[config.mk]
export PLATFORM = asap7
export DESIGN_NAME = noc_flit_injector
export DESIGN_NICKNAME = d
export VERILOG_FILES = /design/src/rtl/noc_pkg.sv /design/src/rtl/flit_gap_counter.sv /design/src/rtl/noc_flit_injector.sv
export SDC_FILE = /design/constraint.sdc
export NUM_CORES = 1
export LEC_CHECK = 0
export ABC_AREA = 1
export ABC_CLOCK_PERIOD_IN_PS = 830
export BUFFER_PORTS_ARGS = -buffer_cell BUFx2_ASAP7_75t_R
export CAP_MARGIN = 20
export CORE_UTILIZATION = 50
export CORNER = BC
export DETAILED_ROUTE_END_ITERATION = 8
export PLACE_DENSITY = 0.72
export SYNTH_ARGS = -nofsm -noshare
export SYNTH_HDL_FRONTEND = slang
export SYNTH_SLANG_ARGS = --single-unit
[constraint.sdc]
# times in ps, capacitances in fF
create_clock -name clk -period 830 [get_ports clk]
set_input_delay 41.5 -clock clk [delete_from_list [all_inputs] [get_ports clk]]
set_output_delay 41.5 -clock clk [all_outputs]
set_load 5 [all_outputs]
[src/rtl/noc_pkg.sv]
// noc_pkg: definitions shared by the flit injector and the router side.
//   - head-flit field offsets/widths and the common destination width
//   - injector state enum
//   - helpers for length clamping and head-flit assembly
package noc_pkg;

   localparam int unsigned DEST_W   = 4;
   localparam int unsigned DEST_LSB = 0;
   localparam int unsigned SRC_LSB  = 4;
   localparam int unsigned LEN_LSB  = 8;
   localparam int unsigned SEQ_LSB  = 12;
   localparam int unsigned SEQ_W    = 16;
   localparam int unsigned HEAD_W   = 32;

   typedef enum logic [1:0] {IDLE, GAP, SEND} inj_state_e;

   // Requests shorter than head+tail or longer than the packet limit are clamped.
   function automatic logic [3:0] clamp_len(input logic [3:0] len, input logic [3:0] max_len);
      if (len < 4'd2) return 4'd2;
      if (len > max_len) return max_len;
      return len;
   endfunction

   // Head flit: dest, source node, effective length, sequence number; upper nibble zero.
   function automatic logic [HEAD_W-1:0] make_head(input logic [DEST_W-1:0] dest,
                                                   input logic [3:0]        src,
                                                   input logic [3:0]        len,
                                                   input logic [SEQ_W-1:0]  seq);
      logic [HEAD_W-1:0] h;
      h = '0;
      h[DEST_LSB +: DEST_W] = dest;
      h[SRC_LSB +: 4]       = src;
      h[LEN_LSB +: 4]       = len;
      h[SEQ_LSB +: SEQ_W]   = seq;
      return h;
   endfunction

endpackage

[src/rtl/flit_gap_counter.sv]
// flit_gap_counter: loadable down-counter that times the idle gap before a flit.
//   clk, rst : clock and synchronous active-high reset
//   load     : load 'value' into the counter this cycle
//   value    : gap length in cycles
//   expired  : high during the last gap cycle (count == 1)
// The counter stops at zero, so it stays quiet while the injector is sending.
module flit_gap_counter #(
   parameter int unsigned WIDTH = 8
) (
   input  logic             clk,
   input  logic             rst,
   input  logic             load,
   input  logic [WIDTH-1:0] value,
   output logic             expired
);

   logic [WIDTH-1:0] count;

   always_ff @(posedge clk) begin
      if (rst) begin
         count <= '0;
      end else if (load) begin
         count <= value;
      end else if (count != '0) begin
         count <= count - 1'b1;
      end
   end

   assign expired = (count == WIDTH'(1));

endmodule

[src/rtl/noc_flit_injector.sv]
// noc_flit_injector: turns one packet request into a head flit plus body flits
// with a programmable idle gap before every flit, and counts completed packets.
//   clk, rst                   : clock, synchronous active-high reset
//   req_valid/req_ready        : packet request handshake
//   req_dest, req_len          : destination node, total flits including head
//   req_base, req_gap          : payload base value, idle cycles before each flit
//   data_out/valid_out/ready_in: flit handshake toward the NoC node input port
//   busy                       : high whenever not idle
//   pkt_count                  : completed packets, wraps at 2^16
module noc_flit_injector
   import noc_pkg::*;
#(
   parameter int unsigned DATA_WIDTH = 32,
   parameter int unsigned NODE_ID    = 0,
   parameter int unsigned PKT_FLITS  = 6,
   parameter int unsigned GAP_WIDTH  = 8
) (
   input  logic                  clk,
   input  logic                  rst,
   input  logic                  req_valid,
   output logic                  req_ready,
   input  logic [DEST_W-1:0]     req_dest,
   input  logic [3:0]            req_len,
   input  logic [DATA_WIDTH-1:0] req_base,
   input  logic [GAP_WIDTH-1:0]  req_gap,
   output logic [DATA_WIDTH-1:0] data_out,
   output logic                  valid_out,
   input  logic                  ready_in,
   output logic                  busy,
   output logic [SEQ_W-1:0]      pkt_count
);

   inj_state_e            state;
   logic [DEST_W-1:0]     dest_r;
   logic [3:0]            len_r;
   logic [DATA_WIDTH-1:0] base_r;
   logic [GAP_WIDTH-1:0]  gap_r;
   logic [SEQ_W-1:0]      seq_r;
   logic [3:0]            index;

   logic [3:0]            acc_len;
   logic [DATA_WIDTH-1:0] acc_head;
   logic [DATA_WIDTH-1:0] cur_flit;
   logic                  last_flit;
   logic                  gap_load;
   logic [GAP_WIDTH-1:0]  gap_value;
   logic                  gap_expired;

   assign req_ready = (state == IDLE);
   assign busy      = (state != IDLE);

   // Head built straight from the request so it can be presented the cycle after accept.
   assign acc_len  = clamp_len(req_len, 4'(PKT_FLITS));
   assign acc_head = DATA_WIDTH'(make_head(req_dest, 4'(NODE_ID), acc_len, pkt_count));

   // Flit selected by the current index, used when leaving a gap.
   assign cur_flit = (index == 4'd0) ?
                     DATA_WIDTH'(make_head(dest_r, 4'(NODE_ID), len_r, seq_r)) :
                     base_r + DATA_WIDTH'(index);

   assign last_flit = (index == len_r - 4'd1);

   always_comb begin
      gap_load  = 1'b0;
      gap_value = gap_r;
      if (state == IDLE) begin
         gap_load  = req_valid && (req_gap != '0);
         gap_value = req_gap;
      end else if (state == SEND) begin
         gap_load  = ready_in && !last_flit && (gap_r != '0);
      end
   end

   flit_gap_counter #(
      .WIDTH (GAP_WIDTH)
   ) u_gap_counter (
      .clk     (clk),
      .rst     (rst),
      .load    (gap_load),
      .value   (gap_value),
      .expired (gap_expired)
   );

   always_ff @(posedge clk) begin
      if (rst) begin
         state     <= IDLE;
         valid_out <= 1'b0;
         data_out  <= '0;
         pkt_count <= '0;
         index     <= '0;
         dest_r    <= '0;
         len_r     <= 4'd2;
         base_r    <= '0;
         gap_r     <= '0;
         seq_r     <= '0;
      end else begin
         unique case (state)
            IDLE: begin
               if (req_valid) begin
                  dest_r <= req_dest;
                  len_r  <= acc_len;
                  base_r <= req_base;
                  gap_r  <= req_gap;
                  seq_r  <= pkt_count;
                  index  <= '0;
                  if (req_gap != '0) begin
                     state <= GAP;
                  end else begin
                     state     <= SEND;
                     valid_out <= 1'b1;
                     data_out  <= acc_head;
                  end
               end
            end
            GAP: begin
               if (gap_expired) begin
                  state     <= SEND;
                  valid_out <= 1'b1;
                  data_out  <= cur_flit;
               end
            end
            SEND: begin
               if (ready_in) begin
                  if (last_flit) begin
                     pkt_count <= pkt_count + 16'd1;
                     state     <= IDLE;
                     valid_out <= 1'b0;
                  end else begin
                     index <= index + 4'd1;
                     if (gap_r != '0) begin
                        state     <= GAP;
                        valid_out <= 1'b0;
                     end else begin
                        data_out <= base_r + DATA_WIDTH'(index) + DATA_WIDTH'(1);
                     end
                  end
               end
            end
            default: state <= IDLE;
         endcase
      end
   end

endmodule

==> results.cfg, run 1 <==
[outcome]
status = completed

[power]
ir_drop_v = 0.00296
p_leak_nw = 86.8
pwr_density_cell_nw_per_um2 = 8760

[yosys]
ys_types = 37
syn-cell-area_um2 = 128
synthXorXnorAreaFrac_pct = 4.95
yosys.area_share.simple_pct = 30.8
synth_comb_area_leader = simple AND/OR/NAND/NOR gates
synth_flop_cell = DFFHQNx1
synth.top_cell.area_share_pct = 28.8
ys.warnings.count = 1
synth_largest_area_cell = DFFHQNx1
synth_nets = 1148
synth.most_common_cell = INVx1
async_flop_share_pct = 0
seq_area_frac_synth_pct = 28.8
synth_compound_area_share_pct = 25.5
synth_area_leaders = DFFHQNx1 (29%), NAND2x1 (7.5%), NOR2x1 (6.7%)
ys_ff_latch = 126
synthTopCellsByCount = INVx1 (195), DFFHQNx1 (126), NAND2x1 (110), NOR2x1 (98), AO21x1 (95)
syn-instance-count = 1095
avgSynthCellArea_um2 = 0.116
synth_fa_ha_area_share_pct = 0.160

[timing]
max_freq_ghz = 2.36
fin_tns_setup_ps = 0
relSlewSlack_pct = 33.6
finClkSkew_ps = 4.03
worst_pin_slew_ps = 213
period_needed_ps = 424
grt_setup_unrepaired = no
slew_violations = 0
hold_viol = 0
setup_viol = 0
fin_crit_sh_pct = 51.1

[worst_setup_path]
crit_slowest_cell = NAND3x1
crit_family = buffers and inverters
critPathKind = reg -> reg
critPathLaunchType = flip-flop
critPathMaxFanout = 36
cp_data_required_time_ps = 882
cp_num_buf_inv = 5
crit_arrival_ps = 476
cpPeakStageDelay_ps = 92
path_cells = INVx1 -> NOR2x1 -> BUFx3 -> INVx1 -> NOR2x1 -> INVx1 -> NAND3x1 -> INVx2 -> OA211x2 -> NOR2x1
critPathCaptureType = flip-flop
rrSetupSlack_ps = 406

[clock_tree]
cts_sinks = 126
cts-htree-levels = 4
insertion_delay_ps = 62
cts_tree = done
post_cts_resized = 0
cts_setup_buffers = 0
hold_buffers = 59
clkTransAtPathRegs_ps = 12
cts-buffers-inserted = 17
cts-root-buf = BUFx4
cts_max_path_buffers = 2

[hold_path]
min_path_type = in -> reg

[global_routing]
grt.overflow.total = 0
grt_util_m3_pct = 21.0
grt_use_total_pct = 10.3
busiest_layer = M2
first_global_vias = 8775
m4_usage_pct = 2.30
gr-usage-m2_pct = 24.2
grt_pass1_wl_mm = 4.31
grt_max_degree = 64

[finish]
fin_util_pct = 58.3
diodes = 0
final_area_um2 = 146
area_growth_pct = 14.2
drive_gt1_share_pct = 27.9
nets = 1285

[placement]
place_hpwl_mm = 2.07
portBuffers = 102
gp_congestion = 0.583
placed_cell_area_um2 = 135

[floorplanning]
std_cell_rows = 58
start_util_pct = 51.1
die_w_um = 18.0
die_height_um = 18.0
dieArea_um2 = 323
core_um2 = 249
io_pins = 103

[routing]
initialDrtViolationCount = 173
ant_nets = 0
dr_total_vias = 9347
drc = 0
wl_mm = 2.70
first_pass_iters = 5
wl_per_cell_um = 1.98
vias_per_cell = 6.87

[job]
cap_violations = 0
==> report_power, final <==
part	internal (W)	switching (W)
clock network	0.000205	0.000101
logic	0.000240	0.000341
registers	0.000332	0.0000548
total	0.000778	0.000497
==> cells by family after synthesis <==
family / after synthesis
XOR/XNOR: 39
buffers and inverters: 247
adder cells (fa/ha/maj): 1
flip-flops: 126
AND/OR/NAND/NOR: 386
AO/OA/AOI/OAI: 296
==> cell type report <==
class	instances	area, um2
fillers	1353	104
clock inverters	4	0.321
flip-flops and latches	126	36.7
repair buffers	166	12.1
multi-input cells	722	78.2
clock buffers	27	5.96
well taps	116	3.38
inverters	199	8.76
==> worst paths after layout <==
kind                                  start                        end  cells after the start
hold reg to reg   pkt_count[2]$_SDFFE_PP0P_  pkt_count[2]$_SDFFE_PP0P_                      1
setup / recovery      state[0]$_SDFFE_PP0P_   data_out[7]$_SDFFE_PP0P_                     10
setup reg to reg      state[0]$_SDFFE_PP0P_   data_out[7]$_SDFFE_PP0P_                     10
hold / removal                 req_base[15]    base_r[15]$_SDFFE_PP0P_                      3
==> stage by stage <==
| step | cells | power, W | setup slack [ps] | hold slack [ps] |
|---|---|---|---|---|
| floorplan | 1095 | 0.000888 | 499 | 35.1 |
| global placement | 1268 | 0.000965 | 411 | 35.7 |
| detailed placement | 1268 | 0.000968 | 404 | 36.1 |
| CTS | 1358 | 0.00128 | 406 | 0.0234 |
| global route | 1360 | 0.00131 | 386 | 0.0855 |
| finish | 1360 | 0.00128 | 406 | 3.25 |
==> metal layers <==
layer  wire (um)  vias up
M7             0        -
M6             0        0
M5            67        0
M4           217       80
M3          1330      460
M2          1080     4983
M1             -     3824
==> worst reg2reg max path, stage by stage, from the launching register on <==
cell and delay, ps:
DFFHQNx1 63, INVx1 14, NOR2x1 9, BUFx3 43, INVx1 50, NOR2x1 31, INVx1 13, NAND3x1 92
INVx2 44, OA211x2 47, NOR2x1 8
==> sequential cells by signal (all words and copies together) (netlist names) <==
signal	flops
base_r	32
data_out	32
dest_r	4
gap_r	8
index	4
len_r	3
pkt_count	16
seq_r	16
state	2
u_gap_counter.count	8
valid_out	1
==> cell usage in the layout (no fill, tap or decap), types with 5 or more instances in the layout <==
cell and n:
NAND2x1 110, AOI21x1 54, AO22x1 62, OA21x2 36, BUFx10 16, OAI21x1 28
XNOR2x2 6, NAND2x2 9, INVx1 195, NOR3x1 20, NOR2x1 98, OA211x2 14
AO21x1 95, AND2x2 33, DFFHQNx1 126, XOR2x2 29, BUFx2 165, NAND3x1 25
AND3x1 60, NOR2x2 11, AOI211x1 5
Note: power is estimated with default switching activity, not from simulation.
==> run 2: changes to the inputs <==
--- a/config.mk
+++ b/config.mk
@@ -6,13 +6,13 @@
 export NUM_CORES = 1
 export LEC_CHECK = 0
 export ABC_AREA = 1
-export ABC_CLOCK_PERIOD_IN_PS = 830
+export ABC_CLOCK_PERIOD_IN_PS = 340
 export BUFFER_PORTS_ARGS = -buffer_cell BUFx2_ASAP7_75t_R
 export CAP_MARGIN = 20
 export CORE_UTILIZATION = 50
 export CORNER = BC
 export DETAILED_ROUTE_END_ITERATION = 8
-export PLACE_DENSITY = 0.72
+export PLACE_DENSITY = 0.75
 export SYNTH_ARGS = -nofsm -noshare
 export SYNTH_HDL_FRONTEND = slang
 export SYNTH_SLANG_ARGS = --single-unit
==> constraint.sdc (replaced) <==
# times in ps, capacitances in fF
create_clock -name clk -period 340 [get_ports clk]
set_input_delay 17 -clock clk [delete_from_list [all_inputs] [get_ports clk]]
set_output_delay 17 -clock clk [all_outputs]
set_load 5 [all_outputs]
==> run 2 against run 1 <==
  * Hold slack got worse by 1.4 ps
  * Sequential share of layout area decreased by 1.7 points
  * Critical path type unchanged
  * Core utilization increased by 4.3 points
  * Critical endpoint is now data_out[19]$_SDFFE_PP0P_
  * Global-route usage increased by 0.74 points
  * Fmax increased by 29%
  * Power increased by 140%
  * Combinational power increased to 2.6 times the previous value
  * Count of clock-buffer cells in the layout decreased by 10
==> results.cfg, run 2 (synthesized netlist as in run 1, its figures left out) <==
[worst_setup_path]
r2r_start = base_r[0]$_SDFFE_PP0P_
critical_path.startpoint = base_r[0]$_SDFFE_PP0P_
cp_data_required_time_ps = 392
worstRegToRegCells = 15
critPathLaunchType = flip-flop
crit_arrival_ps = 380
timing.rr.end = data_out[19]$_SDFFE_PP0P_
critPathMaxFanout = 5
rrSetupSlack_ps = 12
crit_end = data_out[19]$_SDFFE_PP0P_
critPathCaptureType = flip-flop
critPathKind = reg -> reg

[timing]
fin_tns_setup_ps = 0
max_freq_ghz = 3.05
setup_viol = 0
hold_viol = 0
period_needed_ps = 328
worst_slack_ps = 12.4
fin_crit_sh_pct = 96.3
slew_violations = 0
worst_pin_slew_ps = 128
relSlewSlack_pct = 60.0
grt_setup_unrepaired = no
finClkSkew_ps = 5.00

[routing]
drc = 0
vias_per_cell = 6.83
first_pass_iters = 4
wl_per_cell_um = 1.96
wl_m2_mm = 1.11
initialDrtViolationCount = 149
wl_mm = 2.92
wl_m3_mm = 1.51
wl_m4_um = 221
dr_total_vias = 10200
ant_nets = 0

[global_routing]
grt.overflow.total = 0
grt_use_total_pct = 11.0
grt_pass1_wl_mm = 4.62
grt_max_degree = 58
first_global_vias = 9701

[placement]
place_hpwl_mm = 2.13
gp_congestion = 0.585
dp_slack_ps = 8.60
portBuffers = 102
placed_cell_area_um2 = 137

[outcome]
status = completed

[finish]
area_growth_pct = 22.5
nets = 1414
layout_commonest_cell = BUFx2
multi_input_area_um2 = 78.2
final-seq-area_um2 = 36.7
nFillCells = 1299
drive_gt1_share_pct = 34.7
top_regs = base_r: 32 flops, data_out: 32 flops
diodes = 0
final_area_um2 = 156
final_cell_mix = BUFx2 (271), INVx1 (195), DFFHQNx1 (126)

[hold_path]
min_path_type = in -> reg
hp-start = req_base[23]

[clock_tree]
clkTransAtPathRegs_ps = 15
cts_tree = done
cts-htree-levels = 4
cts-root-buf = BUFx4
insertion_delay_ps = 64
cts_max_path_buffers = 2
cts_sinks = 126
cts-buffers-inserted = 17
post_cts_resized = 0

[power]
pwr_density_cell_nw_per_um2 = 19800
power_w = 0.00310
p_leak_nw = 93.5
ir_drop_v = 0.00763

[floorplanning]
std_cell_rows = 58
die_height_um = 18.0
die_w_um = 18.0
core_um2 = 249
start_util_pct = 51.1
dieArea_um2 = 323
io_pins = 103

[job]
cap_violations = 0
[run 2: cell count changes in the layout (fill, tap and decap cells not counted)]
cell / before / now
INVx3: 3 / 0
BUFx24: 4 / 0
BUFx2: 165 / 271
CKINVDCx8: 0 / 1
BUFx4f: 2 / 0
INVx8: 0 / 2
CKINVDCx6p67: 0 / 3
BUFx12: 2 / 0
BUFx6f: 0 / 2
CKINVDCx10: 0 / 1
INVx6: 0 / 4
CKINVDCx5p33: 0 / 4
BUFx3: 3 / 22
INVx5: 1 / 0
[run 2: power breakdown]
group | switching [W] | internal (W) | total, W
logic | 0.000885 | 0.000640 | 0.00153
registers | 0.000116 | 0.000810 | 0.000926
clock network | 0.000324 | 0.000325 | 0.000649
total | 0.00133 | 0.00177 | 0.00310
[run 2: metal layers]
layer	global-route usage (%)	up-vias
M7	0	-
M6	0.751	2
M5	2.31	4
M4	1.80	79
M3	23.4	514
M2	25.2	5487
M1	-	4084
[run 2: worst min-delay path by stage]
stage                               to  slack, ps  cells past startpoint
4_1_cts         dest_r[2]$_SDFFE_PP0P_       0.08                      5
6_report       base_r[23]$_SDFFE_PP0P_          2                      5
5_1_grt          gap_r[6]$_SDFFE_PP0P_        0.1                      5
3_5_place_dp   base_r[29]$_SDFFE_PP0P_         31                      2
3_3_place_gp   base_r[27]$_SDFFE_PP0P_         31                      2
2_1_floorplan   base_r[0]$_SDFFE_PP0P_         20                      1
[run 2: per-stage QoR]
stage,hold slack [ps],std cells,util [%]
2_1_floorplan,19.6,1095,-
3_3_place_gp,31.1,1287,54.7
3_5_place_dp,31.3,1287,54.7
4_1_cts,0.0780,1484,62.4
5_1_grt,0.125,1490,62.6
6_report,1.82,1490,62.6
[run 2: layout make-up]
| class | instances | area share, % |
|---|---|---|
| Clock buffer | 17 | 2.16 |
| Clock inverter | 15 | 2.41 |
| Inverter | 199 | 5.61 |
| Multi-Input combinational cell | 722 | 50.1 |
| Sequential cell | 126 | 23.5 |
| Tap cell | 116 | 2.17 |
| Timing Repair Buffer | 295 | 14.1 |
[run 2: repair_timing]
| item | CTS | global route |
|---|---|---|
| hold buffers | 165 | 4 |
| endpoints found under the setup margin | 0 | 10 |
| setup buffers | 0 | 2 |
| hold endpoints to repair | 64 | 4 |
[run 2: critical path: stages (launching register included)]
cell	delay, ps
DFFHQNx1	46
NOR2x1	17
FAx1	23
BUFx3	21
OAI21x1	17
NAND3x2	23
NOR2x1	19
NOR2x1	18
NOR3x1	20
NAND2x1	24
NOR2x2	20
NAND2x2	13
NOR2x1	9
XOR2x2	25
NAND2x1	7
AOI21x1	11
